===== config.mk =====
export PLATFORM = ihp-sg13g2
export DESIGN_NAME = branch_pred_track
export DESIGN_NICKNAME = d
export VERILOG_FILES = /design/src/rtl/branch_pred_track.sv
export SDC_FILE = /design/constraint.sdc
export NUM_CORES = 1
export LEC_CHECK = 0
export ABC_AREA = 1
export ABC_CLOCK_PERIOD_IN_PS = 2800
export BUFFER_PORTS_ARGS = -buffer_cell sg13g2_buf_2
export CORE_MARGIN = 25
export CORE_UTILIZATION = 45
export DETAILED_ROUTE_END_ITERATION = 8
export PLACE_DENSITY = 0.67
export SETUP_SLACK_MARGIN = 0.02
export SYNTH_ARGS = -nofsm -noshare
export SYNTH_HDL_FRONTEND = slang
export SYNTH_SLANG_ARGS = --single-unit

===== constraint.sdc =====
create_clock -name cpu_clk -period 2.8 [get_ports cpu_clk]
set_input_delay 0.28 -clock cpu_clk [delete_from_list [all_inputs] [get_ports cpu_clk]]
set_output_delay 0.28 -clock cpu_clk [all_outputs]
set_load 0.02 [all_outputs]

===== src/rtl/branch_pred_track.sv =====
// ---------------------------------------------------------------------------
// branch_pred_track
//
// Tracks conditional branches between decode and execute so the prediction
// made at fetch can be checked once the branch resolves. Each decoded branch
// is pushed into a small FIFO together with the 2-bit predictor counter it was
// fetched with. When EX resolves a branch, the oldest entry is popped and its
// predicted direction (counter MSB) is compared with the real outcome.
//
// A wrong direction, or a resolved PC that does not match the queue head,
// produces a one-cycle fetch redirect and clears every younger entry.
//
// Ports
//   cpu_clk           clock, rising edge
//   cpu_rstn          asynchronous active-low reset
//   enq_valid         decoded conditional branch leaving ID
//   enq_pred[1:0]     predictor counter captured at fetch for that branch
//   enq_pc[AW-1:0]    PC of that branch
//   enq_ready         queue can accept an entry (combinational)
//   branch_ex         branch resolved in EX this cycle
//   branch_taken_ex   resolved direction
//   branch_pc_ex      PC of resolved branch
//   branch_target_ex  resolved taken target
//   pipe_flush        external flush (trap / interrupt)
//   mispredict_flush  one-cycle redirect request (registered)
//   redirect_pc       fetch restart address (registered, holds between redirects)
//   queue_empty       no entries held (combinational)
//   track_err         sticky tracking error (registered)
//   branch_cnt        resolved-branch counter, saturating
//   mispred_cnt       mispredict counter, saturating
// ---------------------------------------------------------------------------
`ifndef ADDR_WIDTH
`define ADDR_WIDTH 32
`endif

module branch_pred_track #(
  parameter int DEPTH = 4,
  parameter int AW    = `ADDR_WIDTH
) (
  input  logic          cpu_clk,
  input  logic          cpu_rstn,
  input  logic          enq_valid,
  input  logic [1:0]    enq_pred,
  input  logic [AW-1:0] enq_pc,
  output logic          enq_ready,
  input  logic          branch_ex,
  input  logic          branch_taken_ex,
  input  logic [AW-1:0] branch_pc_ex,
  input  logic [AW-1:0] branch_target_ex,
  input  logic          pipe_flush,
  output logic          mispredict_flush,
  output logic [AW-1:0] redirect_pc,
  output logic          queue_empty,
  output logic          track_err,
  output logic [31:0]   branch_cnt,
  output logic [31:0]   mispred_cnt
);

  localparam int PW = $clog2(DEPTH);
  localparam int CW = PW + 1;
  localparam logic [CW-1:0] FULL_CNT = CW'(DEPTH);

  // Entry storage. Contents are never reset; only pointers/count define
  // which slots are live.
  logic [1:0]    pred_mem [DEPTH];
  logic [AW-1:0] pc_mem   [DEPTH];

  logic [PW-1:0] wr_ptr;
  logic [PW-1:0] rd_ptr;
  logic [CW-1:0] count;

  logic [1:0]    head_pred;
  logic [AW-1:0] head_pc;
  logic          pop;
  logic          push;
  logic          pc_err;
  logic          empty_err;
  logic          mispredict;
  logic          unused_pred_lsb;

  assign enq_ready   = (count < FULL_CNT);
  assign queue_empty = (count == '0);

  assign head_pred = pred_mem[rd_ptr];
  assign head_pc   = pc_mem[rd_ptr];

  // Only the counter MSB (direction) matters here; the LSB rides along so the
  // entry keeps the full counter value.
  assign unused_pred_lsb = head_pred[0];

  // pipe_flush outranks everything: a resolving branch in the same cycle is
  // discarded, so it neither pops, counts nor raises errors.
  assign pop        = branch_ex && !queue_empty && !pipe_flush;
  assign empty_err  = branch_ex &&  queue_empty && !pipe_flush;
  assign pc_err     = pop && (branch_pc_ex != head_pc);
  assign mispredict = pop && ((branch_taken_ex != head_pred[1]) || pc_err);

  // enq_ready is evaluated on the pre-pop count, so a full queue refuses an
  // entry even when a pop frees a slot in the same cycle. An enqueue alongside
  // a mispredict is younger than the bad branch and therefore wrong-path.
  assign push = enq_valid && enq_ready && !pipe_flush && !mispredict;

  always_ff @(posedge cpu_clk) begin
    if (push) begin
      pred_mem[wr_ptr] <= enq_pred;
      pc_mem[wr_ptr]   <= enq_pc;
    end
  end

  always_ff @(posedge cpu_clk or negedge cpu_rstn) begin
    if (!cpu_rstn) begin
      wr_ptr           <= '0;
      rd_ptr           <= '0;
      count            <= '0;
      mispredict_flush <= 1'b0;
      redirect_pc      <= '0;
      track_err        <= 1'b0;
      branch_cnt       <= '0;
      mispred_cnt      <= '0;
    end else begin
      mispredict_flush <= mispredict;

      if (pipe_flush || mispredict) begin
        wr_ptr <= '0;
        rd_ptr <= '0;
        count  <= '0;
      end else begin
        if (push) begin
          wr_ptr <= wr_ptr + PW'(1);
        end
        if (pop) begin
          rd_ptr <= rd_ptr + PW'(1);
        end
        case ({push, pop})
          2'b10:   count <= count + CW'(1);
          2'b01:   count <= count - CW'(1);
          default: count <= count;
        endcase
      end

      // Fall-through address wraps naturally at 2^AW.
      if (mispredict) begin
        redirect_pc <= branch_taken_ex ? branch_target_ex
                                       : (branch_pc_ex + AW'(4));
      end

      if (pc_err || empty_err) begin
        track_err <= 1'b1;
      end

      if (pop && (branch_cnt != 32'hFFFF_FFFF)) begin
        branch_cnt <= branch_cnt + 32'd1;
      end
      if (mispredict && (mispred_cnt != 32'hFFFF_FFFF)) begin
        mispred_cnt <= mispred_cnt + 32'd1;
      end
    end
  end

endmodule


==> impl_metrics.py, run 1 <==
metrics = {
    "outcome": {
        "status": "completed",
    },
    "setup_path": {
        "regToRegEndpoint": "mispred_cnt[12]$_DFFE_PN0P_",
        "r2r_start": "mispred_cnt[2]$_DFFE_PN0P_",
        "critPathKind": "register to register",
        "r2r_cells": 25,
        "reg2reg_setup_slack_ns": 0.22,
        "end_kind": "register",
        "critPathRequiredTime_ns": 2.96,
        "cp-startpoint": "mispred_cnt[2]$_DFFE_PN0P_",
        "arrival_ns": 2.75,
        "start_kind": "register",
        "crit_fanout": 8,
    },
    "sta": {
        "max_freq_mhz": 387,
        "tns_ns": 0,
        "fin_crit_ns": 2.58,
        "clock_skew_ns": 0.0104,
        "worstMarginPinSlew_ns": 0.262,
        "hold-worst-slack_ns": 0.190,
        "min_period_over_period_pct": 92.3,
        "slew_violations": 0,
        "drv_fanout": 0,
        "hold_viol_final": 0,
        "rsz0062_at_grt": "yes",
        "maxSlewHeadroom_pct": 89.6,
        "fin_ws_ns": 0.217,
        "setup_violations": 0,
    },
    "worst_hold_path": {
        "hold_path_end": "redirect_pc[13]$_DFFE_PN0P_",
        "min-delay-start": "branch_target_ex[13]",
        "hold-path-cell-count": 3,
        "hp-class": "input pin to register",
    },
    "finish": {
        "drive_gt1_share_pct": 17.5,
        "area_growth_pct": 24.2,
        "layoutNonFillerInstCount": 1916,
        "antenna_cells": 0,
        "nFillCells": 2694,
        "finalNetCount": 2019,
        "multi_input_area_um2": 8920,
        "regArea_um2": 11600,
        "finalInstanceArea_um2": 27300,
    },
    "grt": {
        "grt_pass1_wl_um": 74100,
        "grt_pass1_vias": 10700,
        "grt-ovfl-total": 0,
        "grt_use_total_pct": 8.69,
        "antenna_found_initial": 0,
        "grt_max_degree": 9,
    },
    "floorplan": {
        "taps": 0,
        "dieArea_um2": 73500,
        "rows": 58,
        "die_w_um": 271,
        "core-area_um2": 48300,
        "start_util_pct": 45.5,
        "die_y_um": 271,
        "ios": 204,
    },
    "power_and_ir_drop": {
        "p_switching_uw": 3060,
        "seq_power_share_pct": 53.4,
        "vdd_drop_max_uv": 24600,
        "leakage_uw": 1.46,
        "clkPwrFrac_pct": 24.2,
        "combPwrFrac_pct": 22.5,
        "powerDensity_nw_per_um2": 443,
        "p_int_uw": 9060,
        "power.share.switching_pct": 25.2,
    },
    "logic_synthesis": {
        "synth-simple-area-share_pct": 20.9,
        "ys_ff_latch": 237,
        "yosysTopAreaCellShare_pct": 52.8,
        "synth_ff_type": "dfrbpq_1",
        "postSynthAreaPerCell_um2": 15.2,
        "ys_warn_count": 1,
        "synth_xor_area_share_pct": 6.21,
        "ys_seq_area_share_pct": 52.8,
        "synth_cell_type_count": 28,
        "netlist_top_cells_count": "nand2_1, dfrbpq_1, o21ai_1",
        "synth_compound_area_share_pct": 12.9,
        "syn_area_um2": 22000,
        "yosys.area.top_type": "dfrbpq_1",
        "muxShareOfSynthArea_pct": 0.248,
        "syn-instance-count": 1442,
        "synth_area_leaders": "dfrbpq_1, nand2_1, o21ai_1",
        "synth_comb_area_leader": "simple AND/OR/NAND/NOR gates",
        "synth.most_common_cell": "nand2_1",
    },
    "clocking": {
        "cts_tree": "done",
        "clkSinkCount": 237,
        "holdBufCountCts": 0,
        "worstSkewPairLatency_ns": 0.29,
        "clk_path_buf_depth": 3,
        "clk_pin_slew_ns": 0.03,
        "numCtsBuffers": 39,
        "clockRootBuffer": "buf_8",
        "htreeDepth": 3,
    },
    "routing": {
        "drt_wl_total_um": 49900,
        "drtPass1Iterations": 4,
        "drc": 0,
        "drtAntennaViolNets": 0,
        "num_vias": 10600,
        "drt_iter0_drc": 442,
        "routed_via_density": 5.53,
        "wl_per_cell_um": 26.0,
    },
    "run": {
        "cap_violations": 0,
    },
    "placed_design": {
        "port_buffers": 202,
        "post-place-ws_ns": -0.0976,
        "place_inst": 1861,
        "place.gp.congestion": 0.591,
        "hpwl_um": 40100,
        "placed_area_um2": 25400,
    },
}
state kept, by name, indices dropped and copies added (netlist names):
name,cells
mispredict_flush,1
redirect_pc,32
pc_mem,128
branch_cnt,32
pred_mem,4
mispred_cnt,32
wr_ptr,2
track_err,1
rd_ptr,2
count,3
routing by layer:
metal	global-route usage, %	share of wire, %	wire length [um]
Metal2	20.4	50	24900
Metal3	14.8	47	23700
Metal4	0.0883	2.5	1250
Metal5	0	0	0
worst max-delay path: stages, from the launching register on:
cell and delay [ns]:
dfrbpq_1 0.21, nor2b_2 0.14, nand2_2 0.07, nor2b_2 0.08, nand2_2 0.07, nor2b_2 0.07
nand2_1 0.10, nor2b_2 0.09, nand2_2 0.07, nor2b_2 0.08, nand2_2 0.07, nor2b_2 0.08
nand2_2 0.07, nor2b_2 0.08, nand2_2 0.09, nor2b_2 0.09, nand2_2 0.08, nor2b_2 0.06
nand4_1 0.16, nor3_2 0.14, nand4_1 0.15, nand2_2 0.10, inv_2 0.08, buf_4 0.11
nand2_1 0.04, nand2_1 0.06
layout by cell type, fill, tap and decap left out, drive strengths merged:
| master | Yosys | routed |
|---|---|---|
| a22oi | 9 | 9 |
| nand2 | 384 | 384 |
| nand3b | 3 | 3 |
| o21ai | 201 | 201 |
| xnor2 | 77 | 77 |
| a21o | 12 | 12 |
| inv | 144 | 144 |
| nand3 | 55 | 55 |
| tiehi | 1 | 132 |
| buf | 80 | 423 |
| nand4 | 15 | 15 |
| dfrbpq | 237 | 237 |
| nor2b | 19 | 19 |
| nand2b | 16 | 16 |
| nor3 | 23 | 23 |
| xor2 | 17 | 17 |
| a21oi | 83 | 83 |
| nor2 | 51 | 51 |
| and2 | 6 | 6 |
| mux2 | 3 | 3 |
| nor4 | 6 | 6 |
worst max-delay path by stage:
stage / endpoint / slack, ns / depth (start not counted)
floorplan: mispred_cnt[0]$_DFFE_PN0P_ / 0.12 / 25
CTS: mispred_cnt[12]$_DFFE_PN0P_ / 0.02 / 24
detailed placement: redirect_pc[28]$_DFFE_PN0P_ / -0.1 / 15
global placement: redirect_pc[28]$_DFFE_PN0P_ / -0.02 / 15
finish: mispred_cnt[12]$_DFFE_PN0P_ / 0.22 / 25
global route: mispred_cnt[12]$_DFFE_PN0P_ / 0.002 / 25
stage by stage:
step / power [uW] / utilization [%]
final: 12100 / 56.5
after global routing: 12700 / 56.5
after CTS: 12100 / 56.1
after detailed placement: 9180 / 52.6
after global placement: 9110 / 52.6
after floorplan: 8090 / -
final cells by class:
type / instances / share of cell area [%]
Sequential cell: 237 / 42.5
Multi-Input combinational cell: 980 / 32.7
Timing Repair Buffer: 381 / 12.2
Clock buffer: 42 / 6.18
Tie cell: 132 / 3.51
Inverter: 144 / 2.90
power by group through the flow:
stage	logic [uW]	clock network (uW)	registers (uW)
2_1_floorplan	1550	0	6540
3_3_place_gp	2640	0	6470
3_5_place_dp	2690	0	6490
4_1_cts	2710	2960	6460
5_1_grt	3060	3070	6540
6_report	2720	2930	6460
kinds of logic after synthesis:
group,Yosys count
multiplexers,3
XOR/XNOR,94
AND/OR/NAND/NOR,578
other,1
flip-flops,237
AO/OA/AOI/OAI,305
buffers and inverters,224
what timing repair did:
action,in CTS,in global routing
endpoints found under the setup margin,0,196
setup buffers,0,13
gates resized for setup,0,37
Power figures use the tool's default switching activity.
==> run 2: changes to the inputs <==
CORE_ASPECT_RATIO = 0.7   (was default)
CORE_MARGIN = 17   (was 25)
CTS_BUF_LIST = sg13g2_buf_16   (was default)
==> impl_metrics.py, run 2 (synthesis results as in run 1) <==
metrics = {
    "floorplan": {
        "dieArea_um2": 65300,
        "ios": 204,
        "taps": 0,
        "die_y_um": 219,
        "start_util_pct": 46.0,
        "die_w_um": 298,
        "core-area_um2": 47800,
        "rows": 48,
    },
    "routing": {
        "drt_iter0_drc": 420,
        "wl_per_cell_um": 25.6,
        "routed_via_density": 5.52,
        "drtPass1Iterations": 4,
        "num_vias": 10600,
        "drc": 0,
        "drtAntennaViolNets": 0,
        "drt_wl_total_um": 49000,
    },
    "setup_path": {
        "end_kind": "register",
        "cp_slowest_cell": "dfrbpq_1",
        "start_kind": "register",
        "slowest_delay_ns": 0.21,
        "crit_fanout": 5,
        "critPathTopFamily": "simple AND/OR/NAND/NOR gates",
        "arrival_ns": 2.76,
        "cpMostUsedCell": "nor3_2",
        "worstPathCellList": "nand2_1 -> nor3_2 -> nand4_1 -> nor3_2 -> nand4_1 -> nor3_2 -> nand4_1 -> nor3_2 -> nand3_1 -> buf_1 -> nor3_2 -> nand4_1 -> nor2b_1 -> nor2_1 -> buf_1 -> buf_1 -> nand2_1 -> xnor2_1",
        "critPathKind": "register to register",
        "critPathBufInv": 3,
        "critPathRequiredTime_ns": 2.92,
    },
    "clocking": {
        "numCtsBuffers": 39,
        "clkSinkCount": 237,
        "clk_path_buf_depth": 3,
        "clockRootBuffer": "buf_16",
        "clk_pin_slew_ns": 0.02,
        "htreeDepth": 3,
        "holdBufCountCts": 0,
        "cts_tree": "done",
        "worstSkewPairLatency_ns": 0.25,
    },
    "sta": {
        "drv_fanout": 0,
        "setup_violations": 0,
        "hold-worst-slack_ns": 0.241,
        "slew_violations": 0,
        "hold_viol_final": 0,
        "fin_ws_ns": 0.164,
        "fin_crit_ns": 2.64,
        "min_period_over_period_pct": 94.1,
        "rsz0062_at_grt": "yes",
        "max_freq_mhz": 379,
        "maxSlewHeadroom_pct": 89.0,
        "worstMarginPinSlew_ns": 0.276,
        "clock_skew_ns": 0.00488,
    },
    "placed_design": {
        "place.gp.congestion": 0.553,
        "placed_area_um2": 25600,
        "post-place-ws_ns": -0.0367,
        "hpwl_um": 39500,
        "port_buffers": 202,
    },
    "finish": {
        "finalNetCount": 2019,
        "layout_common_cells": "nand2_1, dfrbpq_1, buf_2, o21ai_1, inv_1",
        "area_growth_pct": 25.8,
        "largest_reg_flops": 128,
        "drive_gt1_share_pct": 17.4,
        "finalInstanceArea_um2": 27700,
        "antenna_cells": 0,
        "top_register": "pc_mem",
        "layout_commonest_cell": "nand2_1",
    },
    "grt": {
        "antenna_found_initial": 0,
        "grt_pass1_vias": 10800,
        "grt_pass1_wl_um": 73600,
        "grt_max_degree": 9,
        "grt-ovfl-total": 0,
        "grt_use_total_pct": 9.53,
    },
    "worst_hold_path": {
        "hp-class": "input pin to register",
    },
    "power_and_ir_drop": {
        "vdd_drop_max_uv": 11800,
        "leakage_uw": 1.42,
        "powerDensity_nw_per_um2": 449,
    },
    "outcome": {
        "status": "completed",
    },
    "run": {
        "cap_violations": 0,
    },
}
==> run 2: final cells by class <==
cell class / instances / area, um^2
Clock inverter: 1 / 10.9
Multi-Input combinational cell: 980 / 8920
Tie cell: 132 / 958
Timing Repair Buffer: 381 / 3510
Clock buffer: 41 / 1860
Fill cell: 2615 / 20100
Sequential cell: 237 / 11600
Inverter: 144 / 795
==> run 2: worst register-to-register path, stage delays in order, from the launching register on <==
cell and delay [ns]:
dfrbpq_1 0.21, nand2_1 0.10, nor3_2 0.10, nand4_1 0.18
nor3_2 0.16, nand4_1 0.21, nor3_2 0.14, nand4_1 0.19
nor3_2 0.14, nand3_1 0.16, buf_1 0.11, nor3_2 0.11
nand4_1 0.17, nor2b_1 0.08, nor2_1 0.07, buf_1 0.11
buf_1 0.12, nand2_1 0.06, xnor2_1 0.09
==> run 2: power by group <==
group	total, uW	internal (uW)	switching (uW)
Sequential	6490	6070	419
Combinational	2750	1100	1650
Clock	3190	2130	1050
==> run 2: metrics by stage <==
| stage | cells | TNS, ns | utilization, % | total power, uW |
|---|---|---|---|---|
| after floorplan | 1573 | 0 | - | 8090 |
| after global placement | 1865 | 0 | 53.5 | 9120 |
| after detailed placement | 1866 | -0.103 | 53.5 | 9200 |
| after CTS | 1908 | 0 | 57.4 | 12400 |
| after global routing | 1916 | -1.19 | 57.9 | 13000 |
| final | 1916 | 0 | 57.9 | 12400 |
==> run 2: per-layer routing <==
| metal | GRT usage, % | wire length [um] | vias to the layer above |
|---|---|---|---|
| Metal2 | 22.7 | 25700 | 4810 |
| Metal3 | 16.1 | 22600 | 137 |
| Metal4 | 0 | 744 | 0 |
| Metal1 | - | - | 5632 |
| Metal5 | 0 | 0 | - |
==> run 2: timing repair <==
action / 4_1_cts / 5_1_grt
resized for setup: 2 / 30
setup buffers: 0 / 9
pin swaps: 0 / 12
endpoints found under the setup margin: 6 / 200
gates cloned: 0 / 0
endpoints found under the hold margin: 0 / 0
==> run 2: final timing paths <==
| check | cells after the start | endpoint | start | slack [ns] |
|---|---|---|---|---|
| max in group asynchronous | 4 | mispred_cnt[24]$_DFFE_PN0P_ | cpu_rstn | 1.78 |
| hold / removal | 3 | redirect_pc[19]$_DFFE_PN0P_ | branch_target_ex[19] | 0.24 |
| setup reg to reg | 18 | branch_cnt[5]$_DFFE_PN0P_ | branch_cnt[0]$_DFFE_PN0P_ | 0.16 |
| min in group asynchronous | 1 | redirect_pc[23]$_DFFE_PN0P_ | cpu_rstn | 0.30 |
| setup / recovery | 18 | branch_cnt[5]$_DFFE_PN0P_ | branch_cnt[0]$_DFFE_PN0P_ | 0.16 |
| hold reg to reg | 2 | pc_mem[0][30]$_DFFE_PP_ | pc_mem[0][30]$_DFFE_PP_ | 0.28 |
==> run 3: changes to the inputs <==
BUFFER_PORTS_ARGS = -buffer_cell sg13g2_buf_1   (was -buffer_cell sg13g2_buf_2)
CELL_PAD_IN_SITES_DETAIL_PLACEMENT = 2   (was default)
CELL_PAD_IN_SITES_GLOBAL_PLACEMENT = 2   (was default)
CORE_UTILIZATION = 37   (was 45)
PLACE_DENSITY = default   (was 0.67)
PLACE_DENSITY_LB_ADDON = 0.1   (was default)
RECOVER_POWER = 25   (was default)
==> impl_metrics.py, run 3 (synthesis results as in run 1) <==
metrics = {
    "setup_path": {
        "cpMostUsedCell": "buf_1",
        "end_kind": "register",
        "critPathKind": "register to register",
        "cp_slowest_cell": "nand4_1",
        "worstPathCellList": "nand2_2 -> nor3_2 -> nand4_1 -> nor3_2 -> nand4_1 -> nor3_2 -> nand4_1 -> nor3_2 -> buf_1 -> buf_1 -> buf_1 -> buf_1 -> buf_1 -> buf_1 -> buf_1 -> buf_1 -> buf_1 -> buf_1 -> buf_1 -> buf_1 -> buf_1 -> nand2_1 -> xnor2_1",
        "start_kind": "register",
        "arrival_ns": 2.95,
        "crit_fanout": 4,
        "critPathRequiredTime_ns": 2.94,
        "slowest_delay_ns": 0.23,
    },
    "grt": {
        "metal3_usage_pct": 15.6,
        "grt_pass1_vias": 12000,
        "metal4_usage_pct": 0.115,
        "use_metal2_pct": 23.5,
        "grt-ovfl-total": 0,
        "grt_max_degree": 9,
        "grt_busiest_layer": "Metal2",
        "grt_pass1_wl_um": 87200,
        "grt_use_total_pct": 9.61,
        "antenna_found_initial": 0,
    },
    "floorplan": {
        "die_w_um": 325,
        "taps": 0,
        "dieArea_um2": 77400,
        "ios": 204,
        "core-area_um2": 58300,
        "rows": 53,
        "start_util_pct": 37.7,
        "die_y_um": 238,
    },
    "routing": {
        "drt_iter0_drc": 569,
        "drtPass1Iterations": 4,
        "routed_via_density": 5.54,
        "num_vias": 10800,
        "drc": 0,
        "drt_wl_total_um": 57900,
        "drtAntennaViolNets": 0,
        "wl_per_cell_um": 29.6,
    },
    "clocking": {
        "clockRootBuffer": "buf_16",
        "cts_tree": "done",
        "clk_path_buf_depth": 3,
        "worstSkewPairLatency_ns": 0.27,
        "clkSinkCount": 237,
        "clk_pin_slew_ns": 0.02,
        "numCtsBuffers": 39,
        "htreeDepth": 3,
        "holdBufCountCts": 0,
    },
    "finish": {
        "area_growth_pct": 27.3,
        "layout_common_cells": "nand2_1, buf_1, dfrbpq_1, o21ai_1, inv_1",
        "layout_commonest_cell": "nand2_1",
        "drive_gt1_share_pct": 8.58,
        "largest_reg_flops": 128,
        "finalNetCount": 2061,
        "finalInstanceArea_um2": 28000,
        "fin_util_pct": 48.0,
        "antenna_cells": 0,
        "top_register": "pc_mem",
    },
    "sta": {
        "fin_crit_ns": 2.81,
        "maxSlewHeadroom_pct": 88.3,
        "clock_skew_ns": 0.00758,
        "hold_viol_final": 0,
        "slew_violations": 0,
        "max_freq_mhz": 356,
        "worstMarginPinSlew_ns": 0.294,
        "min_period_over_period_pct": 100,
        "setup_violations": 1,
        "drv_fanout": 0,
        "tns_ns": -0.0101,
        "fin_ws_ns": -0.0101,
    },
    "outcome": {
        "status": "complete, but fails checks",
        "violations": "setup timing",
    },
    "placed_design": {
        "hpwl_um": 45900,
        "place.gp.congestion": 0.543,
        "placed_area_um2": 25600,
        "port_buffers": 202,
    },
    "power_and_ir_drop": {
        "total_power_uw": 12600,
        "vdd_drop_max_uv": 11800,
        "leakage_uw": 2.00,
        "powerDensity_nw_per_um2": 450,
    },
    "worst_hold_path": {
        "hp-class": "input pin to register",
    },
    "run": {
        "cap_violations": 0,
    },
}
run 3: cell count changes in the layout (fill, tap and decap cells not counted), moves of 3 or more:
cell,delta
buf_1,+215
buf_16,+3
buf_2,-191
buf_4,+5
buf_8,+10
dfrbpq_1,+3
dfrbpq_2,-3
run 3: worst paths after layout:
check                                           startpoint                          end  slack, ns  cells after the start
worst min-delay path                  branch_target_ex[16]  redirect_pc[16]$_DFFE_PN0P_       0.24                      3
worst min register to register  branch_cnt[11]$_DFFE_PN0P_   branch_cnt[11]$_DFFE_PN0P_       0.28                      1
worst max-delay path             branch_cnt[0]$_DFFE_PN0P_   branch_cnt[19]$_DFFE_PN0P_      -0.01                     23
max in group asynchronous                         cpu_rstn  redirect_pc[22]$_DFFE_PN0P_       1.58                      4
worst max register to register   branch_cnt[0]$_DFFE_PN0P_   branch_cnt[19]$_DFFE_PN0P_      -0.01                     23
min in group asynchronous                         cpu_rstn    branch_cnt[5]$_DFFE_PN0P_       0.35                      1
run 3: layout make-up:
| class | count | area, um^2 |
|---|---|---|
| Fill cell | 3834 | 30300 |
| Sequential cell | 237 | 11600 |
| Multi-Input combinational cell | 980 | 8970 |
| Timing Repair Buffer | 423 | 3780 |
| Clock buffer | 41 | 1860 |
| Tie cell | 132 | 958 |
| Inverter | 144 | 797 |
| Clock inverter | 1 | 10.9 |
run 3: metrics by stage:
step	cells	hold WS, ns	setup slack (ns)
3_5_place_dp	1875	0.278	-0.190
6_report	1958	0.244	-0.0101
5_1_grt	1958	0.204	-0.236
4_1_cts	1918	0.195	0.0271
3_3_place_gp	1875	0.276	-0.111
2_1_floorplan	1573	0.268	0.120
run 3: worst max-delay path: cells and delay by family (launching register included):
kind | cells | cell delay, ns
buf+inv | 13 | 0.99
xor+xnor | 1 | 0.11
simple gates | 9 | 1.37
flops | 1 | 0.22
run 3: what timing repair did:
action,4_1_cts,5_1_grt
resized for setup,9,32
hold endpoints to repair,0,0
setup buffers,1,40
endpoints found under the setup margin,202,205
pin swaps,1,16
run 3: routing by layer:
layer	part of all wire (%)	vias up	routed length, um
Metal5	0	-	0
Metal2	55	5041	31600
Metal3	45	71	25800
Metal1	-	5735	-
Metal4	0.76	0	442
run 3: report_power, final:
part,internal [uW],switching (uW)
registers,6070,416
clock network,2130,1100
logic,1100,1770
